## src/rtl/seven_seg_pkg.sv

```systemverilog
// rtl/seven_seg_pkg.sv - shared seven-segment display constants and code table
package seven_seg_pkg;

    localparam int NIB_W = 4;
    localparam int SEG_W = 7;

    typedef logic [SEG_W-1:0] seg_t;

    // Segment bit positions within a digit: {g,f,e,d,c,b,a}
    localparam int SEG_A = 0;
    localparam int SEG_B = 1;
    localparam int SEG_C = 2;
    localparam int SEG_D = 3;
    localparam int SEG_E = 4;
    localparam int SEG_F = 5;
    localparam int SEG_G = 6;

    // Active-low: every segment dark
    localparam seg_t SEG_BLANK = 7'h7F;

    localparam seg_t SEG_CODE [16] = '{
        7'h40, 7'h79, 7'h24, 7'h30, 7'h19, 7'h12, 7'h02, 7'h78,
        7'h00, 7'h10, 7'h08, 7'h03, 7'h46, 7'h21, 7'h06, 7'h0E
    };

endpackage

```

## src/rtl/seven_seg_decode.sv

```systemverilog
// rtl/seven_seg_decode.sv - combinational nibble to active-low segment code
module seven_seg_decode
    import seven_seg_pkg::*;
(
    input  logic [NIB_W-1:0] nibble_i,
    input  logic             off_i,
    output logic [SEG_W-1:0] seg_o
);

    always_comb begin
        seg_o = SEG_CODE[nibble_i];
        if (off_i) begin
            seg_o = SEG_BLANK;
        end
    end

endmodule

```

## src/rtl/seven_seg.sv

```systemverilog
// rtl/seven_seg.sv - registered multi-digit hex seven-segment driver
module seven_seg
    import seven_seg_pkg::*;
#(
    parameter int DIGITS     = 6,
    parameter bit ACTIVE_LOW = 1'b1
) (
    input  logic                  clk,
    input  logic                  reset,
    input  logic [4*DIGITS-1:0]   IN,
    input  logic [DIGITS-1:0]     OFF,
    output logic [7*DIGITS-1:0]   OUT
);

    // Blank pattern in the output polarity of this build
    localparam logic [7*DIGITS-1:0] DARK = ACTIVE_LOW ? {DIGITS{SEG_BLANK}}
                                                      : {DIGITS{~SEG_BLANK}};

    logic [7*DIGITS-1:0] code_al;
    logic [7*DIGITS-1:0] out_d;
    logic [7*DIGITS-1:0] out_q;

    for (genvar i = 0; i < DIGITS; i++) begin : g_digit
        seven_seg_decode u_decode (
            .nibble_i (IN[NIB_W*i +: NIB_W]),
            .off_i    (OFF[i]),
            .seg_o    (code_al[SEG_W*i +: SEG_W])
        );
    end

    always_comb begin
        out_d = ACTIVE_LOW ? code_al : ~code_al;
    end

    always_ff @(posedge clk) begin
        if (reset) begin
            out_q <= DARK;
        end else begin
            out_q <= out_d;
        end
    end

    assign OUT = out_q;

endmodule

```

## config.mk

```make
export PLATFORM = ihp-sg13g2
export DESIGN_NAME = seven_seg
export DESIGN_NICKNAME = d
export VERILOG_FILES = /design/src/rtl/seven_seg_pkg.sv /design/src/rtl/seven_seg_decode.sv /design/src/rtl/seven_seg.sv
export SDC_FILE = /design/constraint.sdc
export NUM_CORES = 1
export LEC_CHECK = 0
export BUFFER_PORTS_ARGS = -buffer_cell sg13g2_buf_2
export CAP_MARGIN = 20
export CORE_ASPECT_RATIO = 1.1
export CORE_MARGIN = 25
export CORE_UTILIZATION = 43
export CTS_CLUSTER_SIZE = 6
export DETAILED_ROUTE_END_ITERATION = 8
export PLACE_DENSITY = 0.78
export SYNTH_ARGS = -nofsm -noshare
export SYNTH_HDL_FRONTEND = slang
export SYNTH_SLANG_ARGS = --single-unit
```

## constraint.sdc

```tcl
create_clock -name clk -period 2.1 [get_ports clk]
set_clock_uncertainty 0.05 [all_clocks]
set_input_delay 0.42 -clock clk [delete_from_list [all_inputs] [get_ports clk]]
set_output_delay 0.42 -clock clk [all_outputs]
set_load 0.005 [all_outputs]
```

==> summary.txt, run 1 <==
number of I/O pins = 74
layout cell share with drive strength beyond 1 = 21.2%
Setup TNS Final = 0 ns
fin util = 54.1%
post-detail-place hpwl = 7.58 mm
final WL = 9.18 mm
Die Height = 159 um
CTS root buf = buf_4
Syn-to-layout area delta = 20.8%
H-tree depth = 3
RSZ-0062 raised after global routing = no
Resized Gates After CTS = 0
Hold Fails Final Rpt = 0
max-fanout violation count = 0
CP arrival = 1.05 ns
setup violators final = 0
routed via count = 2291
Synth area leader = dfrbpq_1
Post-route DRC = 0
gpl congestion = 0.528
Seq/Total Area, Yosys = 44.1%
commonest non-fill, non-tap cell in the layout = buf_2
fmax = 1.00 GHz
Hold Buf Count CTS = 0
CORE AREA = 10400 sq um
most frequent cells in the layout = 73 x buf_2, 42 x dfrbpq_1, 42 x tiehi
Yosys Warn Count = 1
Tmin final = 0.997 ns
LEAKAGE = 322 nW
Post-synth top flop = dfrbpq_1
post-route clock period utilization = 47.5%
Worst VDD drop = 3140 uV
post-route ant nets = 0
max_cap viols = 0
post-synthesis register bit count = 42
Nets = 457
Post-CTS Setup Repair Bufs = 0
largest net degree at the start of global routing = 9
fin. max-slew vios = 0
Netlist cell types = 30
initial antenna violation count = 0
DIE WIDTH = 149 um
synth top area cells = dfrbpq_1 44%, a21oi_1 6.0%, mux2_1 5.4%, o21ai_1 4.5%, nand3_1 3.5%
initial cell density of the core = 44.8%
WL/cell = 21.4 um
WHS = 0.304 ns
fillers = 615
DR vias/cell = 5.34
wl on Metal2 = 5.16 mm
Cell Area, Placed = 5470 sq um
Largest register FFs = 42
TritonCTS clock tree = done
CTS Sinks = 42
grt ovf = 0
worst slew pin tran = 0.164 ns
gr usage total = 5.39%
worst-path fanout max = 8
Synth Cell Area = 4660 sq um
Design Area, Final = 5630 sq um
Port Buf Inserts = 73
FP Rows = 28
Die ar. = 23800 sq um
share of Yosys cell area claimed by the top area cell type = 44.1%
# Taps = 0
Cells after Synth = 300
vias in the first global route = 2266
status = finished clean
first-pass GRT wire length = 14.3 mm
Crit Path Category = input pin to flip-flop
Metal4 wire length = 232 um
slew margin rel. = 93.5%
total CTS buffers = 9
first drt pass iteration count = 4
antenna fix cells = 0
HP Class = input pin to flip-flop
Metal3 WL post-DR = 3.78 mm
Critical Path Sink Type = flip-flop
Req. time, crit path = 2.15 ns
First DRT Iteration DRCs = 166
mean post-synth cell area = 15.5 sq um
Clock Pin Slew Worst Setup and Hold Paths = 0.04 ns
Power Density = 291 nW/um^2
Startpoint Class = input pin
clock tree buffer depth = 2
[worst max-delay path, cell delays in order]
cell and delay (ns):
buf_2 0.07, buf_1 0.16, nor2b_1 0.21, a21oi_1 0.10, o21ai_1 0.08
[synthesized netlist by cell type (6+ instances only)]
| library cell | count |
|---|---|
| or2_1 | 11 |
| nor2_1 | 20 |
| buf_4 | 9 |
| and2_1 | 14 |
| nor3_1 | 11 |
| inv_1 | 14 |
| nand2_1 | 9 |
| nand2b_1 | 11 |
| dfrbpq_1 | 42 |
| nor2b_1 | 16 |
| nand3_1 | 18 |
| a21oi_1 | 31 |
| a21o_1 | 6 |
| mux2_1 | 14 |
| buf_2 | 12 |
| o21ai_1 | 23 |
[path summary, 6_finish.rpt]
path    from      end  cells past startpoint
min   IN[13]  OUT[25]                      2
max   IN[12]  OUT[22]                      5
[logic make-up (layout without fill, tap and decap cells)]
kind of cell	Yosys count	after routing	share of synthesized area, %
AO/OA/AOI/OAI	68	68	14.2
buffers and inverters	39	127	8.79
multiplexers	14	14	5.45
XOR/XNOR	1	1	0.311
AND/OR/NAND/NOR	135	135	26.9
flip-flops	42	42	44.1
other	1	42	0.156
[layer usage]
metal   global-route usage [%]  share of wire (%)
Metal2                    14.2                 56
Metal5                       0               0.12
Metal3                    7.96                 41
Metal4                       0                2.5
[per-stage QoR]
| stage | std cells | total power, mW | setup WS, ns |
|---|---|---|---|
| 2_1_floorplan | 341 | 1.22 | 1.06 |
| 3_3_place_gp | 414 | 1.29 | 0.894 |
| 3_5_place_dp | 414 | 1.30 | 0.860 |
| 4_1_cts | 429 | 1.66 | 1.11 |
| 5_1_grt | 429 | 1.72 | 1.05 |
| 6_report | 429 | 1.64 | 1.10 |
[final cells by class]
type	instances	area, sq um	area share [%]
clock buffers	9	131	2.32
multi-input cells	218	2190	38.8
tie cells	42	305	5.41
inverters	14	76.2	1.35
clock inverters	6	32.7	0.580
repair buffers	98	844	15.0
flip-flops and latches	42	2060	36.5
[report_power, final]
| part | internal (mW) | switching [mW] |
|---|---|---|
| combinational | 0.104 | 0.121 |
| sequential | 1.05 | 0.00639 |
| clock | 0.166 | 0.185 |
Note: power is estimated with default switching activity, not from simulation.
==> run 2, diff against run 1 <==
ABC_AREA = 1   (was unset)
PLACE_DENSITY = 0.8   (was 0.78)
clock period = 1 ns   (was 2.1 ns; I/O delays follow)
==> run 2 against run 1 <==
First-iteration DRC count shrank 1.2%. Cell area decreased by 9.1%. Final cell count down 5.4%. Routed wire length is 14% lower. Synthesized cell count decreased by 7.3%. Critical path type is now flip-flop to output pin.
==> summary.txt, run 2 <==
Worst VDD drop = 5780 uV (+84%)
Design Area, Final = 5120 sq um (-9.1%)
Max stage delay on crit path = 0.19 ns (-0.02 ns)
Worst path top cell family by delay = flip-flops
antenna fix cells = 0 (unchanged)
CTS Sinks = 42 (unchanged)
slew margin rel. = 93.5% (about the same)
first-pass GRT wire length = 12.2 mm (-14%)
Hold Fails Final Rpt = 0 (unchanged)
TritonCTS clock tree = done
gr usage total = 5.14% (-0.24 points)
RSZ-0062 raised after global routing = no
Syn-to-layout area delta = 26.3%
Nets = 434 (-5.0%)
first drt pass iteration count = 4 (unchanged)
status = finished clean
Tmin final = 0.742 ns
Sw Ratio = 18.3% (-0.79 points)
CP arrival = 0.49 ns (-0.56 ns)
fin. max-slew vios = 0 (unchanged)
setup violators final = 0 (unchanged)
post-synthesis register bit count = 42 (unchanged)
FP Rows = 26 (-7.1%)
LEAKAGE = 259 nW (-20%)
Yosys Warn Count = 1 (unchanged)
Synth area leader = dfrbpq_1
Reg power frac = 66.9% (+2.1 points)
HP Class = input pin to flip-flop
Seq/Total Area, Yosys = 50.7% (+6.6 points)
vias in the first global route = 2058 (-9.2%)
layout cell share with drive strength beyond 1 = 25.4% (+4.2 points)
grt ovf = 0 (unchanged)
total CTS buffers = 9 (unchanged)
worst slew pin tran = 0.163 ns (-0.000981 ns)
total power = 3.33 mW (+100%)
DIE WIDTH = 143 um (-4.5%)
Synth Cell Area = 4060 sq um (-13%)
Hold Buf Count CTS = 0 (unchanged)
worst hold path depth = 3 (+1)
Psw = 0.608 mW (+95%)
cell internal pwr = 2.72 mW (+110%)
combinational power share = 11.7% (-2.1 points)
Post-route DRC = 0 (unchanged)
Startpoint Class = flip-flop
Resized Gates After CTS = 0 (unchanged)
Req. time, crit path = 0.75 ns (-1.40 ns)
number of I/O pins = 74 (unchanged)
top cells by count, synth = 62 x nand2_1, 42 x dfrbpq_1, 36 x nand3_1, 31 x o21ai_1, 24 x nor2_1
WL/cell = 19.5 um (-9.1%)
Slowest cell on crit path = dfrbpq_1
Power Density = 649 nW/um^2 (+120%)
Clock Power Share = 21.4% (about the same)
Die ar. = 21700 sq um (-8.9%)
Cell Area, Placed = 4960 sq um (-9.4%)
First DRT Iteration DRCs = 164 (-1.2%)
Critical Path, Cell by Cell = buf_2
synth top area cells = dfrbpq_1 51%, nand2_1 11%, nand3_1 8.1%, o21ai_1 6.9%, nor2_1 4.3%
Largest register FFs = 42 (unchanged)
initial antenna violation count = 0 (unchanged)
Critical Path Sink Type = output pin
CTS root buf = buf_4
fmax = 1.35 GHz
Netlist cell types = 21 (-30%)
WP buf/inv = 1 (-1)
hold path startpoint = IN[0]
H-tree depth = 3 (unchanged)
Crit Path Category = flip-flop to output pin
initial cell density of the core = 45.0% (+0.23 points)
post-route clock period utilization = 74.2%
CORE AREA = 9010 sq um (-13%)
post-detail-place hpwl = 6.65 mm (-12%)
commonest non-fill, non-tap cell in the layout = buf_2
most frequent cells in the layout = 73 x buf_2, 62 x nand2_1, 42 x dfrbpq_1, 42 x tiehi, 36 x nand3_1
post-route ant nets = 0 (unchanged)
most numerous cell in the Yosys netlist = nand2_1
share of Yosys cell area claimed by the top area cell type = 50.7% (+6.6 points)
largest net degree at the start of global routing = 9 (unchanged)
hold endpoint = OUT[1]
max-fanout violation count = 0 (unchanged)
final WL = 7.90 mm (-14%)
Post-CTS Setup Repair Bufs = 0 (unchanged)
Port Buf Inserts = 73 (unchanged)
# Taps = 0 (unchanged)
Cells after Synth = 278 (-7.3%)
Clock Pin Slew Worst Setup and Hold Paths = 0.05 ns (about the same)
Post-synth top flop = dfrbpq_1
max_cap viols = 0 (unchanged)
clock tree buffer depth = 2 (unchanged)
DR vias/cell = 5.10 (-4.5%)
Die Height = 152 um (-4.6%)
Setup TNS Final = 0 ns (unchanged)
routed via count = 2070 (-9.6%)
worst-path fanout max = 1 (-7)
mean post-synth cell area = 14.6 sq um (-6.2%)
gpl congestion = 0.527 (about the same)
==> run 2: cells by family after synthesis <==
logic type             count (synthesis)  synth area share (%)
XOR/XNOR                               3                  1.07
flip-flops                            42                  50.7
AO/OA/AOI/OAI                         50                  11.5
buffers and inverters                 35                  6.76
AND/OR/NAND/NOR                      147                  29.7
other                                  1                 0.179
==> run 2: per-layer routing <==
layer	track usage, %	part of all wire, %	wire (um)
Metal5	0	0	0
Metal3	7.52	41	3270
Metal4	0	2.4	189
Metal2	13.7	56	4430
==> run 2: through the flow <==
stage	util, %	worst slack [ns]	std cells	hold WS (ns)
3_3_place_gp	55.0	0.181	391	0.355
2_1_floorplan	-	0.312	319	0.249
5_1_grt	56.8	0.204	406	0.121
3_5_place_dp	55.0	0.149	391	0.358
4_1_cts	56.8	0.239	406	0.117
6_report	56.8	0.258	406	0.127
==> run 2: final cells by class <==
| cell class | instances | area [sq um] |
|---|---|---|
| Sequential cell | 42 | 2060 |
| Clock buffer | 9 | 131 |
| Multi-Input combinational cell | 200 | 1720 |
| Fill cell | 555 | 3890 |
| Tie cell | 42 | 305 |
| Timing Repair Buffer | 75 | 677 |
| Clock inverter | 6 | 32.7 |
| Inverter | 32 | 203 |
==> run 2: power groups by stage <==
| stage | registers [mW] | clock network (mW) | logic, mW |
|---|---|---|---|
| 6_report | 2.22 | 0.712 | 0.389 |
| 4_1_cts | 2.22 | 0.739 | 0.393 |
| 3_3_place_gp | 2.25 | 0 | 0.384 |
| 2_1_floorplan | 2.25 | 0 | 0.209 |
| 5_1_grt | 2.23 | 0.819 | 0.447 |
| 3_5_place_dp | 2.25 | 0 | 0.392 |
==> run 2: worst max path at each step <==
stage               startpoint       to  slack [ns]  depth (start not counted)
floorplan                IN[2]   OUT[0]        0.31                          4
global placement         reset  OUT[27]        0.18                          5
detailed placement       IN[2]   OUT[3]        0.15                          5
CTS                    OUT[10]  OUT[10]        0.24                          1
global route           OUT[12]  OUT[12]        0.20                          1
finish                 OUT[10]  OUT[10]        0.26                          1
==> run 3, diff against run 2 <==
clock period = 0.8 ns   (was 1 ns; I/O delays follow)
==> run 3 against run 2 <==
Sequential share of layout area decreased by 0.30 points. Sequential power is 25% higher. Cell area increased by 0.74%. Hold slack got worse by 0.047 ns. Critical path depth unchanged. Routed wire length grew 1.6%. Total power rose by 26%. Clock power is 27% higher. Combinational power grew 27%. Via count is 0.82% higher. Worst setup slack worse by 0.17 ns. Non-clock buffer count grew 5. Largest cell class unchanged.
==> summary.txt, run 3 (synthesized netlist as in run 2, its figures left out) <==
total CTS buffers = 9 (unchanged)
Req. time, crit path = 0.59 ns (-0.16 ns)
WP buf/inv = 1 (unchanged)
number of I/O pins = 74 (unchanged)
status = finished clean
initial cell density of the core = 45.0% (unchanged)
Largest register FFs = 42 (unchanged)
initial antenna violation count = 0 (unchanged)
most frequent cells in the layout = 74 x buf_2, 62 x nand2_1, 42 x dfrbpq_1, 42 x tiehi, 36 x nand3_1
Die ar. = 21700 sq um (unchanged)
first drt pass iteration count = 4 (unchanged)
CTS root buf = buf_4
Slowest cell on crit path = dfrbpq_1
hold endpoint = OUT[1]
fin. max-slew vios = 0 (unchanged)
Worst VDD drop = 11700 uV (+100%)
wl on Metal2 = 4.56 mm (+2.7%)
clock tree buffer depth = 2 (unchanged)
CP arrival = 0.50 ns (about the same)
Power Density = 810 nW/um^2 (+25%)
final WL = 8.02 mm (+1.6%)
Hold Buf Count CTS = 0 (unchanged)
Startpoint Class = flip-flop
DIE WIDTH = 143 um (unchanged)
Tmin final = 0.715 ns
gpl congestion = 0.526 (-0.30%)
Placed Cells = 396 (+1.3%)
Critical Path, Cell by Cell = buf_2
fmax = 1.40 GHz
largest net degree at the start of global routing = 9 (unchanged)
Critical Path Sink Type = output pin
gr usage total = 5.33% (+0.19 points)
post-route ant nets = 0 (unchanged)
slew margin rel. = 93.8% (+0.26 points)
RSZ-0062 raised after global routing = no
first-pass GRT wire length = 12.7 mm (+4.0%)
DR vias/cell = 5.08 (-0.41%)
Syn-to-layout area delta = 27.2%
worst-path fanout max = 1 (unchanged)
max-fanout violation count = 0 (unchanged)
CTS Sinks = 42 (unchanged)
worst hold path depth = 3 (unchanged)
FP Rows = 26 (unchanged)
worst slew pin tran = 0.156 ns (-0.00652 ns)
First DRT Iteration DRCs = 163 (-0.61%)
Port Buf Inserts = 73 (unchanged)
setup violators final = 0 (unchanged)
commonest non-fill, non-tap cell in the layout = buf_2
CORE AREA = 9010 sq um (unchanged)
Hold Fails Final Rpt = 0 (unchanged)
antenna fix cells = 0 (unchanged)
Die Height = 152 um (unchanged)
post-detail-place hpwl = 6.72 mm (+0.99%)
# Taps = 0 (unchanged)
Metal3 WL post-DR = 3.27 mm (unchanged)
non-filler instance count after layout = 411 (+1.2%)
Nets = 439 (+1.2%)
HP Class = input pin to flip-flop
Crit Path Category = flip-flop to output pin
hold path startpoint = IN[0]
Clock Pin Slew Worst Setup and Hold Paths = 0.05 ns (about the same)
Metal4 wire length = 192 um (+1.6%)
post-route clock period utilization = 89.3%
Worst path top cell family by delay = flip-flops
Max stage delay on crit path = 0.19 ns (about the same)
Post-CTS Setup Repair Bufs = 0 (unchanged)
routed via count = 2087 (+0.82%)
WL/cell = 19.5 um (+0.33%)
H-tree depth = 3 (unchanged)
max_cap viols = 0 (unchanged)
vias in the first global route = 2100 (+2.0%)
Resized Gates After CTS = 0 (unchanged)
Post-route DRC = 0 (unchanged)
TritonCTS clock tree = done
grt ovf = 0 (unchanged)
LEAKAGE = 262 nW (+1.2%)
layout cell share with drive strength beyond 1 = 25.3% (-0.065 points)
total power = 4.18 mW (+26%)
[run 3: cell types whose count changed in the layout (fill, tap and decap cells not counted), sizes merged]
cell,before,now
buf,84,89
[run 3: layer usage]
metal / share of wire, % / global-route usage, % / up-vias
Metal1: - / - / 1158
Metal2: 57 / 14.7 / 888
Metal3: 41 / 7.37 / 41
Metal4: 2.4 / 0 / 0
Metal5: 0 / 0 / -
[run 3: worst max path at each step]
stage,endpoint,cells after the start,startpoint,slack [ns]
final,OUT[10],1,OUT[10],0.09
after detailed placement,OUT[40],4,reset,-0.003
after CTS,OUT[10],1,OUT[10],0.06
after floorplan,OUT[0],4,IN[2],0.15
after global routing,OUT[10],1,OUT[10],0.04
after global placement,OUT[40],4,reset,-0.0001
[run 3: final cells by class]
| cell class | instances | area (sq um) |
|---|---|---|
| Multi-Input combinational cell | 200 | 1720 |
| Clock buffer | 9 | 131 |
| Clock inverter | 6 | 32.7 |
| Tie cell | 42 | 305 |
| Timing Repair Buffer | 80 | 715 |
| Fill cell | 531 | 3850 |
| Sequential cell | 42 | 2060 |
| Inverter | 32 | 203 |
[run 3: report_power, final]
part / internal (mW) / total, mW / switching, mW
clock network: 0.435 / 0.904 / 0.469
registers: 2.76 / 2.78 / 0.0170
logic: 0.203 / 0.495 / 0.292
total: 3.40 / 4.18 / 0.778
[run 3: stage by stage]
stage | utilization [%] | hold WS [ns] | area [sq um] | setup slack (ns) | setup TNS (ns)
finish | 57.3 | 0.0804 | 5160 | 0.0854 | 0
global route | 57.3 | 0.0857 | 5160 | 0.0357 | 0
CTS | 57.3 | 0.0715 | 5160 | 0.0647 | 0
detailed placement | 55.5 | 0.313 | 5000 | -0.00293 | -0.00293
global placement | 55.5 | 0.312 | 5000 | -0.000114 | -0.000114
floorplan | - | 0.209 | 4350 | 0.152 | 0
